**src/rtl/pong_engine.sv**
```systemverilog
// pong_engine: game-state engine for a two-player Pong renderer.
// Owns ball position/direction, both paddles, scores and the
// IDLE -> SERVE -> PLAY -> OVER sequence. Every output is a register on clk_0.
module pong_engine #(
  parameter int H_VIDEO      = 640,
  parameter int V_VIDEO      = 480,
  parameter int BALL_SIZE    = 16,
  parameter int PDL_W        = 12,
  parameter int PDL_H        = 96,
  parameter int PDL1_X       = 24,
  parameter int PDL2_X       = 603,
  parameter int CLK_HZ       = 25_175_000,
  parameter int BALL_VEL     = 200,
  parameter int PDL_VEL      = 200,
  parameter int PSC_STEP     = 4096,
  parameter int PSC_MIN      = 41_958,
  parameter int SERVE_CYCLES = 25_175_000,
  parameter int SCORE_W      = 4,
  parameter int WIN_SCORE    = 9
) (
  input  logic               clk_0,
  input  logic               rst,
  input  logic               start,
  input  logic               up_p1,
  input  logic               down_p1,
  input  logic               up_p2,
  input  logic               down_p2,
  output logic [9:0]         ball_x,
  output logic [9:0]         ball_y,
  output logic [9:0]         pdl1_y,
  output logic [9:0]         pdl2_y,
  output logic [SCORE_W-1:0] score1,
  output logic [SCORE_W-1:0] score2,
  output logic [1:0]         state,
  output logic               winner,
  output logic               point_p1,
  output logic               point_p2,
  output logic               hit
);

  localparam int BALL_PSC0 = CLK_HZ / BALL_VEL;
  localparam int PDL_PSC   = CLK_HZ / PDL_VEL;
  // One counter serves both the serve pause and the ball step prescaler.
  localparam int CNT_MAX   = (BALL_PSC0 > SERVE_CYCLES) ? BALL_PSC0 : SERVE_CYCLES;
  localparam int CW        = $clog2(CNT_MAX + 1);
  localparam int PW        = $clog2(PDL_PSC + 1);

  localparam logic [9:0]  BX0    = 10'((H_VIDEO - BALL_SIZE) / 2);
  localparam logic [9:0]  BY0    = 10'((V_VIDEO - BALL_SIZE) / 2);
  localparam logic [9:0]  PY0    = 10'((V_VIDEO - PDL_H) / 2);
  localparam logic [9:0]  X_MAX  = 10'(H_VIDEO - BALL_SIZE);
  localparam logic [9:0]  Y_MAX  = 10'(V_VIDEO - BALL_SIZE);
  localparam logic [9:0]  PY_MAX = 10'(V_VIDEO - PDL_H);
  localparam logic [9:0]  HIT1_X = 10'(PDL1_X + PDL_W);
  localparam logic [10:0] HIT2_X = 11'(PDL2_X);

  localparam logic [CW-1:0]      PSC0       = CW'(BALL_PSC0);
  localparam logic [CW-1:0]      PSC_FLOOR  = CW'(PSC_MIN);
  localparam logic [CW-1:0]      PSC_DEC    = CW'(PSC_STEP);
  localparam logic [CW-1:0]      SERVE_LAST = CW'(SERVE_CYCLES - 1);
  localparam logic [PW-1:0]      PDL_LAST   = PW'(PDL_PSC - 1);
  localparam logic [SCORE_W-1:0] SCORE_MAX  = {SCORE_W{1'b1}};
  localparam logic [SCORE_W-1:0] SCORE_WIN  = SCORE_W'(WIN_SCORE);

  typedef enum logic [1:0] {IDLE = 2'd0, SERVE = 2'd1, PLAY = 2'd2, OVER = 2'd3} state_t;

  state_t              st_q, st_n;
  logic [CW-1:0]       cnt_q, cnt_n, psc_q, psc_n;
  logic                xdir_q, xdir_n;   // 1 = moving right
  logic                ydir_q, ydir_n;   // 1 = moving down
  logic [9:0]          bx_n, by_n;
  logic [SCORE_W-1:0]  s1_n, s2_n, s1_inc, s2_inc;
  logic                win_n, pp1_n, pp2_n, hit_n;
  logic [10:0]         by_w, p1_w, p2_w, bx_right;
  logic                ovl1, ovl2, ball_tick;
  logic [PW-1:0]       pc1_q, pc2_q;
  logic                mv1, mv2;

  assign state = st_q;

  // Widen to 11 bits so the paddle/ball sums can never wrap.
  assign by_w     = {1'b0, ball_y};
  assign p1_w     = {1'b0, pdl1_y};
  assign p2_w     = {1'b0, pdl2_y};
  assign bx_right = {1'b0, ball_x} + 11'(BALL_SIZE);
  assign ovl1     = (by_w + 11'(BALL_SIZE) > p1_w) && (by_w < p1_w + 11'(PDL_H));
  assign ovl2     = (by_w + 11'(BALL_SIZE) > p2_w) && (by_w < p2_w + 11'(PDL_H));

  assign ball_tick = (cnt_q == psc_q - CW'(1));
  assign s1_inc    = (score1 == SCORE_MAX) ? score1 : score1 + SCORE_W'(1);
  assign s2_inc    = (score2 == SCORE_MAX) ? score2 : score2 + SCORE_W'(1);

  // Game state register.
  // NOTE: registers use non-blocking (<=) so every flop updates from pre-edge values.
  always_ff @(posedge clk_0) begin
    if (rst) st_q <= IDLE;
    else     st_q <= st_n;
  end

  // Next-state, ball step, scoring and event pulses.
  // NOTE: every signal driven here gets a default first, so no path can infer a latch.
  always_comb begin
    st_n   = st_q;
    cnt_n  = cnt_q;
    psc_n  = psc_q;
    xdir_n = xdir_q;
    ydir_n = ydir_q;
    bx_n   = ball_x;
    by_n   = ball_y;
    s1_n   = score1;
    s2_n   = score2;
    win_n  = winner;
    pp1_n  = 1'b0;
    pp2_n  = 1'b0;
    hit_n  = 1'b0;
    case (st_q)
      IDLE, OVER: begin
        bx_n = BX0;
        by_n = BY0;
        if (start) begin
          s1_n   = '0;
          s2_n   = '0;
          xdir_n = 1'b0;
          cnt_n  = '0;
          st_n   = SERVE;
        end
      end
      SERVE: begin
        bx_n   = BX0;
        by_n   = BY0;
        ydir_n = 1'b0;
        if (cnt_q == SERVE_LAST) begin
          cnt_n = '0;
          st_n  = PLAY;
        end else begin
          cnt_n = cnt_q + CW'(1);
        end
      end
      PLAY: begin
        if (!ball_tick) begin
          cnt_n = cnt_q + CW'(1);
        end else begin
          cnt_n = '0;
          // Vertical: bounce off top/bottom walls.
          if (ydir_q && ball_y == Y_MAX) begin
            ydir_n = 1'b0;
            by_n   = ball_y - 10'd1;
          end else if (!ydir_q && ball_y == 10'd0) begin
            ydir_n = 1'b1;
            by_n   = ball_y + 10'd1;
          end else begin
            by_n = ydir_q ? ball_y + 10'd1 : ball_y - 10'd1;
          end
          // Horizontal: paddle hits win over goals.
          if (!xdir_q && ball_x == HIT1_X && ovl1) begin
            xdir_n = 1'b1;
            bx_n   = ball_x + 10'd1;
            hit_n  = 1'b1;
            psc_n  = (int'(psc_q) < PSC_MIN + PSC_STEP) ? PSC_FLOOR : psc_q - PSC_DEC;
          end else if (xdir_q && bx_right == HIT2_X && ovl2) begin
            xdir_n = 1'b0;
            bx_n   = ball_x - 10'd1;
            hit_n  = 1'b1;
            psc_n  = (int'(psc_q) < PSC_MIN + PSC_STEP) ? PSC_FLOOR : psc_q - PSC_DEC;
          end else if (!xdir_q && ball_x == 10'd0) begin
            // P2 scores; next serve heads back toward P1.
            pp2_n  = 1'b1;
            s2_n   = s2_inc;
            bx_n   = BX0;
            by_n   = BY0;
            psc_n  = PSC0;
            xdir_n = 1'b0;
            if (s2_inc == SCORE_WIN) begin
              st_n  = OVER;
              win_n = 1'b1;
            end else begin
              st_n = SERVE;
            end
          end else if (xdir_q && ball_x == X_MAX) begin
            // P1 scores; next serve heads toward P2.
            pp1_n  = 1'b1;
            s1_n   = s1_inc;
            bx_n   = BX0;
            by_n   = BY0;
            psc_n  = PSC0;
            xdir_n = 1'b1;
            if (s1_inc == SCORE_WIN) begin
              st_n  = OVER;
              win_n = 1'b0;
            end else begin
              st_n = SERVE;
            end
          end else begin
            bx_n = xdir_q ? ball_x + 10'd1 : ball_x - 10'd1;
          end
        end
      end
      default: st_n = IDLE;
    endcase
  end

  // Ball, prescaler, scores and pulse registers.
  always_ff @(posedge clk_0) begin
    if (rst) begin
      ball_x   <= BX0;
      ball_y   <= BY0;
      cnt_q    <= '0;
      psc_q    <= PSC0;
      xdir_q   <= 1'b0;
      ydir_q   <= 1'b0;
      score1   <= '0;
      score2   <= '0;
      winner   <= 1'b0;
      point_p1 <= 1'b0;
      point_p2 <= 1'b0;
      hit      <= 1'b0;
    end else begin
      ball_x   <= bx_n;
      ball_y   <= by_n;
      cnt_q    <= cnt_n;
      psc_q    <= psc_n;
      xdir_q   <= xdir_n;
      ydir_q   <= ydir_n;
      score1   <= s1_n;
      score2   <= s2_n;
      winner   <= win_n;
      point_p1 <= pp1_n;
      point_p2 <= pp2_n;
      hit      <= hit_n;
    end
  end

  // One clamped pixel step; up_b is the active-low up button of the pair.
  function automatic logic [9:0] pdl_next(input logic [9:0] y, input logic up_b);
    if (!up_b) return (y == 10'd0) ? y : y - 10'd1;
    else       return (y >= PY_MAX) ? y : y + 10'd1;
  endfunction

  // Exactly one button of a pair held low moves that paddle.
  assign mv1 = up_p1 ^ down_p1;
  assign mv2 = up_p2 ^ down_p2;

  // Paddle prescalers and positions; paddles move in every game state.
  always_ff @(posedge clk_0) begin
    if (rst) begin
      pdl1_y <= PY0;
      pdl2_y <= PY0;
      pc1_q  <= '0;
      pc2_q  <= '0;
    end else begin
      if (!mv1) begin
        pc1_q <= '0;
      end else if (pc1_q == PDL_LAST) begin
        pc1_q  <= '0;
        pdl1_y <= pdl_next(pdl1_y, up_p1);
      end else begin
        pc1_q <= pc1_q + PW'(1);
      end
      if (!mv2) begin
        pc2_q <= '0;
      end else if (pc2_q == PDL_LAST) begin
        pc2_q  <= '0;
        pdl2_y <= pdl_next(pdl2_y, up_p2);
      end else begin
        pc2_q <= pc2_q + PW'(1);
      end
    end
  end

endmodule

```
**config.mk**
```make
export PLATFORM = asap7
export DESIGN_NAME = pong_engine
export DESIGN_NICKNAME = d
export VERILOG_FILES = /design/src/rtl/pong_engine.sv
export SDC_FILE = /design/constraint.sdc
export NUM_CORES = 1
export LEC_CHECK = 0
export BUFFER_PORTS_ARGS = -buffer_cell BUFx2_ASAP7_75t_R
export CORE_MARGIN = 1
export CORE_UTILIZATION = 26
export CORNER = TC
export DETAILED_ROUTE_END_ITERATION = 16
export GPL_TIMING_DRIVEN = 0
export HOLD_SLACK_MARGIN = 5.0
export MAX_ROUTING_LAYER = M5
export PLACE_DENSITY = 0.48
export SLEW_MARGIN = 10
export SYNTH_ARGS = -nofsm -noshare
export SYNTH_HDL_FRONTEND = slang
export SYNTH_SLANG_ARGS = --single-unit
```
**constraint.sdc**
```tcl
# times in ps, capacitances in fF
create_clock -name clk_0 -period 480 [get_ports clk_0]
set_input_delay 0 -clock clk_0 [delete_from_list [all_inputs] [get_ports clk_0]]
set_output_delay 0 -clock clk_0 [all_outputs]
set_load 1 [all_outputs]
```
==> run metrics, run 1 <==
status complete, no violations; Multi-input gate area 99.96 um2; Worst setup EP type register; Worst VDD drop 0.002590 V; antenna viol nets, final 0; via density per instance 7.774; Max Buffers Root-to-Sink 2; Syn Nets 1285; pin count of the biggest net entering global routing 17; M4 WL 240 um; post-route DRC violation count 0; CTS tree done; CP Class reg -> reg; Worst Max-Slew Pin Slew 84.03 ps; Critical Path End ball_x[6]; Area Overhead vs Synth 14.52%; Post-layout nets 1407; most frequent cells after synthesis DFFHQNx1, INVx1, AND3x1; Tmin final 477.5 ps; leak pwr 184.8 nW; hold crit path type in -> reg; Pwr Density 6126 nW/um2; DRC marker count from the first detailed-route iteration 260; DP Wirelength 3019 um; slowest stage delay, CP 62 ps; WP data arrival 544 ps; Worst R2R Setup Slack 3 ps; Synth area leaders DFFHQNx1, XNOR2x2, AND3x1; register bit total from synthesis 140; fillers 2714; CP Launch Type register; global-route wire length before repair 6070 um; Rel. slew slack 0.7374; H-tree Lvls 4; Slew Viols, Final 0; final count of negative-setup-slack endpoints 0; Max-Cap Viols 0; Die W 26.22 um; grt total ovfl 0; Die ar. 687.2 um2; Reg clk slew, reported paths 13 ps; Antenna Cells 0; WHS Path Cells 5; cell mode on critical path BUFx6f; R2R cell count 12; core area 580.0 um2; dpl cell area 162.0 um2; mapped cell area 152.5 um2; CP delay by family, top simple AND/OR/NAND/NOR gates; Die H 26.22 um; Crit-path slowest cell DFFHQNx2; share of the synthesized area in the top cell type 0.2678; root buf cell BUFx8; Initial Util 0.2629; Register Area 40.94 um2; WP buf/inv 3; vias in the first global route 10910; total global-route track usage 0.09343; Critical Path RT 547 ps; RSZ-0062 raised after global routing no; post-synthesis sequential area ratio 0.2678; fraction of registers with async set/reset 0; Clock Skews 8.047 ps; I/O Pins 61; clock buffer count from CTS 17; Hold WS 8.400 ps; post-route cell area 174.6 um2; syn avg cell area 0.1197 um2; final RePlAce weighted congestion 0.6156; vias post-DR 12340; clk sink count 140; Total Wirelength 4086 um; DR pass1 iterations 6; M3 WL 1991 um; Synth Warn # 1; worst r2r src psc_q[0]; worst skew pair latency 83 ps; WL M2 1778 um; PortBufs 60; period utilization 0.9948; Final Core Density 0.3010; endpoints failing hold 0; CP Max Fanout 10; most common cell in the synthesized netlist DFFHQNx1; Critical R2R Capture ball_x[6]; Fmax 2094 MHz; Worst Setup SP psc_q[0]; Yosys cell types 46; DR WL/cell 2.575 um; share of layout cells above drive strength 1 0.3776; Synth area leader DFFHQNx1; post-synthesis instance total 1274; critical path, cell by cell AND5x2 -> AND4x2 -> BUFx6f -> BUFx6f -> OA22x2 -> AND5x1 -> NAND3x1 -> OR4x1 -> NAND2x1 -> BUFx6f -> AND4x1 -> OA21x2; top_reg_cell synth DFFHQNx1; std cell rows 89; WP depth 12
## what timing repair did
action,4_1_cts,5_1_grt
hold buffers,10,0
endpoints found under the hold margin,34,0
cloned,0,1
setup buffers,12,21
setup endpoints to repair,67,55
gates resized for setup,17,12
pin swaps,3,12
## worst register-to-register path: stages, from the launching register on
cell      delay [ps]
DFFHQNx2          62
AND5x2            53
AND4x2            47
BUFx6f            24
BUFx6f            18
OA22x2            22
AND5x1            45
NAND3x1           17
OR4x1             54
NAND2x1           35
BUFx6f            30
AND4x1            34
OA21x2            22
## kinds of logic (layout without fill, tap and decap cells)
logic type | Yosys count | count (layout) | share of synthesized area
AO/OA/AOI/OAI | 293 | 294 | 0.2228
adder cells (fa/ha/maj) | 4 | 4 | 0.005355
AND/OR/NAND/NOR | 535 | 535 | 0.3328
flip-flops | 140 | 140 | 0.2678
XOR/XNOR | 88 | 88 | 0.09257
buffers and inverters | 214 | 348 | 0.07870
## layer usage
metal	part of all wire	global-route usage	vias up
M1	-	-	4751
M6	0	-	0
M3	0.49	0.1436	556
M5	0.018	0.01613	0
M4	0.059	0.01573	73
M7	0	-	-
M2	0.44	0.1730	6958
## worst min path at each step
stage	to	slack, ps	from
after floorplan	pdl2_y[1]	38	up_p2
after global placement	score1[3]	59	score1[3]
after detailed placement	score1[3]	60	score1[3]
after CTS	pc2_q[2]	6	down_p2
after global routing	pc2_q[7]	10	down_p2
final	pc2_q[2]	8	down_p2
## per-stage QoR
| stage | total power [W] | setup TNS, ps | setup WS [ps] | instances |
|---|---|---|---|---|
| 2_1_floorplan | 0.0005672 | 0 | 18.56 | 1274 |
| 3_5_place_dp | 0.0006107 | -1080 | -34.68 | 1512 |
| 5_1_grt | 0.001101 | 0 | 0.9937 | 1587 |
| 3_3_place_gp | 0.0006102 | -1080 | -31.68 | 1512 |
| 6_report | 0.001070 | 0 | 2.506 | 1587 |
| 4_1_cts | 0.001073 | 0 | 0.3041 | 1566 |
## cell usage in the layout, fill, tap and decap left out, types with 4 or more instances in the layout
master      n
AO32x1     17
OR2x2      45
AND3x1     98
BUFx6f      7
OR5x1      10
OA211x2    29
DFFHQNx2    8
AND2x2     55
DFFHQNx1  132
OAI22x1    14
AND5x1     27
INVx1     132
AOI221x1    4
NAND2x2     5
INVx6       4
AO22x1      8
NOR3x1      4
AO221x1    10
OR3x1      59
NAND2x1    83
OR4x1      22
NOR2x1     49
BUFx16f    16
AND4x1     58
NAND3x1     9
AO21x1     86
OA22x2      4
XNOR2x2    67
OAI21x1    19
FAx1        4
BUFx3      40
AO211x2     7
OA21x2     55
BUFx2     136
AOI21x1    27
XOR2x2     21
## layout make-up
type	count	area share
buffer	81	0.03658
inverter	132	0.03307
sequential	140	0.2345
clock inverter	13	0.01461
timing repair buffer	103	0.04676
tap	178	0.02973
clock buffer	19	0.03223
multi-input combinational	921	0.5725
## flip-flops by register name, summed over array words and instances, names as in the netlist
| signal | cells |
|---|---|
| winner | 1 |
| pdl2_y | 10 |
| point_p2 | 1 |
| ball_x | 10 |
| pdl1_y | 10 |
| ball_y | 10 |
| cnt_q | 25 |
| point_p1 | 1 |
| ydir_q | 1 |
| hit | 1 |
| pc1_q | 17 |
| state | 2 |
| psc_q | 25 |
| score2 | 4 |
| pc2_q | 17 |
| xdir_q | 1 |
| score1 | 4 |
## power breakdown
group / switching [W] / internal, W / leakage [nW]
combinational: 0.000138 / 0.0000974 / 143
clock: 0.000196 / 0.000267 / 10.8
sequential: 0.00000893 / 0.000362 / 30.9
total: 0.000342 / 0.000727 / 185
Note: power is estimated with default switching activity, not from simulation.
==> inputs of run 2 (changes only) <==
Settings changed: BUFFER_PORTS_ARGS -buffer_cell BUFx2_ASAP7_75t_R to -buffer_cell BUFx3_ASAP7_75t_R, SETUP_SLACK_MARGIN set to 10.0.
Clock period 480 ps to 590 ps, I/O delays scaled along.
==> run 2 against run 1 <==
Against the previous run:
- non-clock buffer count is 27 lower
- first-iteration DRC count increased by 8.5%
- flip-flop and latch count unchanged
- die area stayed put
- register-to-register slack gained 70 ps
- cell count fell by 1.8%
- clock skew increased by 2.1 ps
- utilization fell by 0.26 points
- hold slack better by 2.8 ps
==> run metrics, run 2 (synthesized netlist as in run 1, its figures left out) <==
final RePlAce weighted congestion 0.6127; DRC marker count from the first detailed-route iteration 282; Die W 26.22 um; DR pass1 iterations 3; Critical Path RT 658 ps; CP delay by family, top simple AND/OR/NAND/NOR gates; leak pwr 181.4 nW; WHS Path Cells 6; H-tree Lvls 4; Clock Skews 10.17 ps; CTS tree done; Worst setup EP type register; Fmax 1934 MHz; setup TNS 0 ps; Pwr Density 5264 nW/um2; Die H 26.22 um; root buf cell BUFx8; Area Overhead vs Synth 13.53%; post-cts sizing count 0; Worst VDD drop 0.002192 V; dpl cell area 162.9 um2; PortBufs 60; Worst Setup SP psc_q[8]; via density per instance 7.684; vias post-DR 11980; WP buf/inv 1; fillers 2691; Max-Cap Viols 0; endpoints failing hold 0; critical path, cell by cell AND4x2 -> AND4x1 -> AND3x1 -> XNOR2x2 -> OR5x1 -> OR4x1 -> NAND2x1 -> BUFx2 -> AND4x1 -> OA21x2; cell mode on critical path AND4x1; Slew Viols, Final 0; vias in the first global route 10920; hold crit path type in -> reg; slowest stage delay, CP 77 ps; final count of negative-setup-slack endpoints 0; most common cell after layout, fill and taps aside DFFHQNx1; Hold WS 11.17 ps; status complete, no violations; Max Buffers Root-to-Sink 2; clk sink count 140; Post-layout nets 1379; share of layout cells above drive strength 1 0.3555; DR WL/cell 2.600 um; period utilization 0.8765; std cell rows 89; clock buffer count from CTS 17; Die ar. 687.2 um2; RSZ-0062 raised after global routing no; Crit-path slowest cell DFFHQNx1; Initial Util 0.2629; pin count of the biggest net entering global routing 17; I/O Pins 61; Rel. slew slack 0.7326; core area 580.0 um2; DP Wirelength 3030 um; Antenna Cells 0; Worst Max-Slew Pin Slew 85.58 ps; Tmin final 517.1 ps; largest registers cnt_q x25, psc_q x25; worst r2r src psc_q[8]; WP data arrival 585 ps; Critical R2R Capture ball_x[6]; total global-route track usage 0.09374; WP depth 10; global-route wire length before repair 6088 um; CP Max Fanout 10; post-route cell area 173.1 um2; most frequent cells in the layout DFFHQNx1, INVx1, AND3x1; worst skew pair latency 87 ps; post-route DRC violation count 0; antenna viol nets, final 0; Worst R2R Setup Slack 73 ps; CP Launch Type register; Reg clk slew, reported paths 14 ps; grt total ovfl 0; Critical Path End ball_x[6]; Total Wirelength 4053 um; CP Class reg -> reg; R2R cell count 10
## run 2: cell count changes in the layout (fill, tap and decap cells not counted), sizes merged
cell / delta
AO21: -1
BUF: -25
INV: -2
## run 2: worst min path at each step
stage	slack, ps	from	endpoint
2_1_floorplan	38	up_p2	pdl2_y[1]
3_3_place_gp	59	score1[3]	score1[3]
3_5_place_dp	60	score1[3]	score1[3]
4_1_cts	7	up_p2	pdl2_y[1]
5_1_grt	9	up_p2	pdl2_y[1]
6_report	11	up_p2	pdl2_y[2]
## run 2: report_power, final
group / total (W) / internal, W / switching [W]
registers: 0.000302 / 0.000295 / 0.00000736
clock network: 0.000420 / 0.000259 / 0.000161
logic: 0.000189 / 0.0000782 / 0.000111
## run 2: what timing repair did
item	4_1_cts	5_1_grt
endpoints found under the hold margin	37	0
setup buffers	0	0
hold buffers	15	0
## run 2: worst min-delay path, delay by kind of cell
| family | cells | cell delay [ps] |
|---|---|---|
| and+or+nand+nor | 1 | 18 |
| AOI/OAI and AO/OA | 1 | 21 |
| buffers and inverters | 3 | 54 |
| adders and majority gates | 1 | 15 |
## run 2: area by class of cell
| cell class | instances | area [um2] | area share |
|---|---|---|---|
| multi-input cells | 920 | 99.64 | 0.5756 |
| flip-flops and latches | 140 | 40.82 | 0.2358 |
| repair buffers | 75 | 6.342 | 0.03664 |
| clock inverters | 11 | 2.362 | 0.01365 |
| inverters | 132 | 5.774 | 0.03336 |
| plain buffers | 82 | 6.226 | 0.03597 |
| clock buffers | 21 | 6.736 | 0.03892 |
| well taps | 178 | 5.190 | 0.02999 |
## run 2: through the flow
step	total power (W)	util	std cells	setup WS, ps
2_1_floorplan	0.0004615	-	1274	128.6
3_3_place_gp	0.0004984	0.2808	1512	79.06
3_5_place_dp	0.0004985	0.2808	1512	79.09
4_1_cts	0.0009183	0.2984	1559	76.97
5_1_grt	0.0009391	0.2984	1559	59.25
6_report	0.0009112	0.2984	1559	72.89
## run 2: per-layer routing
metal	GRT usage	vias to the layer above	routed length [um]
M1	-	4693	-
M2	0.1738	6766	1815
M3	0.1431	463	1967
M4	0.01794	58	211
M5	0.01500	0	59
M6	-	0	0
M7	-	-	0
==> inputs of run 3 (changes only) <==
Settings changed: REMOVE_ABC_BUFFERS set to 1.
Clock period 590 ps to 647 ps, I/O delays scaled along.
==> run 3 against run 2 <==
Against the previous run:
- clock-buffer cell count fell by 1
- sequential power is 6.6% lower
- first-iteration DRC count decreased by 11%
- non-clock buffer count fell by 82
- global-route usage is 1.2 points lower
- fmax down 16%
- via count shrank 5.4%
- critical path type unchanged
==> run metrics, run 3 (synthesized netlist as in run 1, its figures left out) <==
most common cell after layout, fill and taps aside DFFHQNx1; Total Wirelength 3534 um; vias in the first global route 10290; worst skew pair latency 83 ps; I/O Pins 61; clk sink count 140; Fmax 1629 MHz; Crit-path slowest cell OR4x1; Max-Cap Viols 0; CP Class reg -> reg; Worst VDD drop 0.001882 V; Initial Util 0.2629; final count of negative-setup-slack endpoints 0; via density per instance 7.668; Die W 26.22 um; status complete, no violations; root buf cell BUFx8; PortBufs 60; M3 WL 1697 um; DP Wirelength 2597 um; Die H 26.22 um; DRC marker count from the first detailed-route iteration 252; pin count of the biggest net entering global routing 40; Slew Viols, Final 0; CP Launch Type register; slowest stage delay, CP 93 ps; Clock Skews 7.455 ps; Die ar. 687.2 um2; H-tree Lvls 4; antenna viol nets, final 0; final setup margin 33.31 ps; leak pwr 171.4 nW; Worst Max-Slew Pin Slew 170.2 ps; std cell rows 89; grt total ovfl 0; dpl cell area 157.3 um2; Tmin final 613.7 ps; WP buf/inv 1; DR WL/cell 2.391 um; RSZ-0062 raised after global routing no; Area Overhead vs Synth 9.209%; CTS tree done; CP delay by family, top simple AND/OR/NAND/NOR gates; core area 580.0 um2; total power 0.0007966 W; CP Max Fanout 16; most frequent cells in the layout DFFHQNx1, INVx1, AND3x1; WP data arrival 680 ps; setup TNS 0 ps; Rel. slew slack 0.4680; Reg clk slew, reported paths 14 ps; DR pass1 iterations 4; Hold WS 10.36 ps; final RePlAce weighted congestion 0.6046; Worst setup EP type register; global-route wire length before repair 5442 um; Post-layout nets 1298; endpoints failing hold 0; hold crit path type in -> reg; WL M2 1573 um; post-route DRC violation count 0; critical path, cell by cell AND5x2 -> AND4x1 -> AND3x1 -> XNOR2x2 -> OR5x1 -> OR4x1 -> NAND2x2 -> BUFx6f -> AND5x1 -> AO21x1; total global-route track usage 0.08177; share of layout cells above drive strength 1 0.3177; Antenna Cells 0; setup slack at placement -42.66 ps; largest registers cnt_q x25, psc_q x25; clock buffer count from CTS 17; Pwr Density 4784 nW/um2; M4 WL 198 um; post-route cell area 166.5 um2; period utilization 0.9485; Max Buffers Root-to-Sink 2; vias post-DR 11330; Critical Path RT 714 ps
[run 3: cell count changes in the layout (fill, tap and decap cells not counted), sizes merged]
cell / previous run / this run
CKINVDC: 5 / 2
NAND2: 88 / 89
INV: 138 / 142
BUF: 178 / 95
[run 3: power breakdown]
group	switching, W	internal [W]
Sequential	0.0000128	0.000269
Clock	0.000136	0.000222
Combinational	0.0000906	0.0000661
Total	0.000239	0.000558
[run 3: layer usage]
| layer | global-route usage | share of wire | up-vias |
|---|---|---|---|
| M1 | - | - | 4532 |
| M2 | 0.1518 | 0.45 | 6348 |
| M3 | 0.1218 | 0.48 | 397 |
| M4 | 0.01942 | 0.056 | 57 |
| M5 | 0.01317 | 0.018 | 0 |
| M6 | - | 0 | 0 |
| M7 | - | 0 | - |
[run 3: final timing paths]
check,slack (ps),start,cells after the start,end
setup / recovery,33,psc_q[4],10,ball_y[1]
hold / removal,10,rst,4,score2[3]
setup reg to reg,33,psc_q[4],10,ball_y[1]
hold reg to reg,60,score1[3],1,score1[3]
[run 3: worst min-delay path, cell delays in order]
cell	delay, ps
BUFx2	13
BUFx3	49
OR3x1	30
OAI22x1	9
[run 3: area by class of cell]
cell class	instances	area (um2)
tap	178	5.190
inverter	132	5.788
timing repair buffer	75	6.867
fill	2704	413.5
clock buffer	20	6.386
sequential	140	40.82
clock inverter	12	1.589
multi-input combinational	921	99.86
[run 3: timing repair]
action,in CTS,in global routing
cloned,0,1
endpoints found under the hold margin,42,0
endpoints found under the setup margin,15,10
resized for setup,2,1
setup buffers,0,2
hold buffers,11,0
pin swaps,0,1
[run 3: metrics by stage]
stage | instances | utilization
2_1_floorplan | 1192 | -
3_3_place_gp | 1430 | 0.2701
3_5_place_dp | 1432 | 0.2711
4_1_cts | 1475 | 0.2864
5_1_grt | 1478 | 0.2871
6_report | 1478 | 0.2871
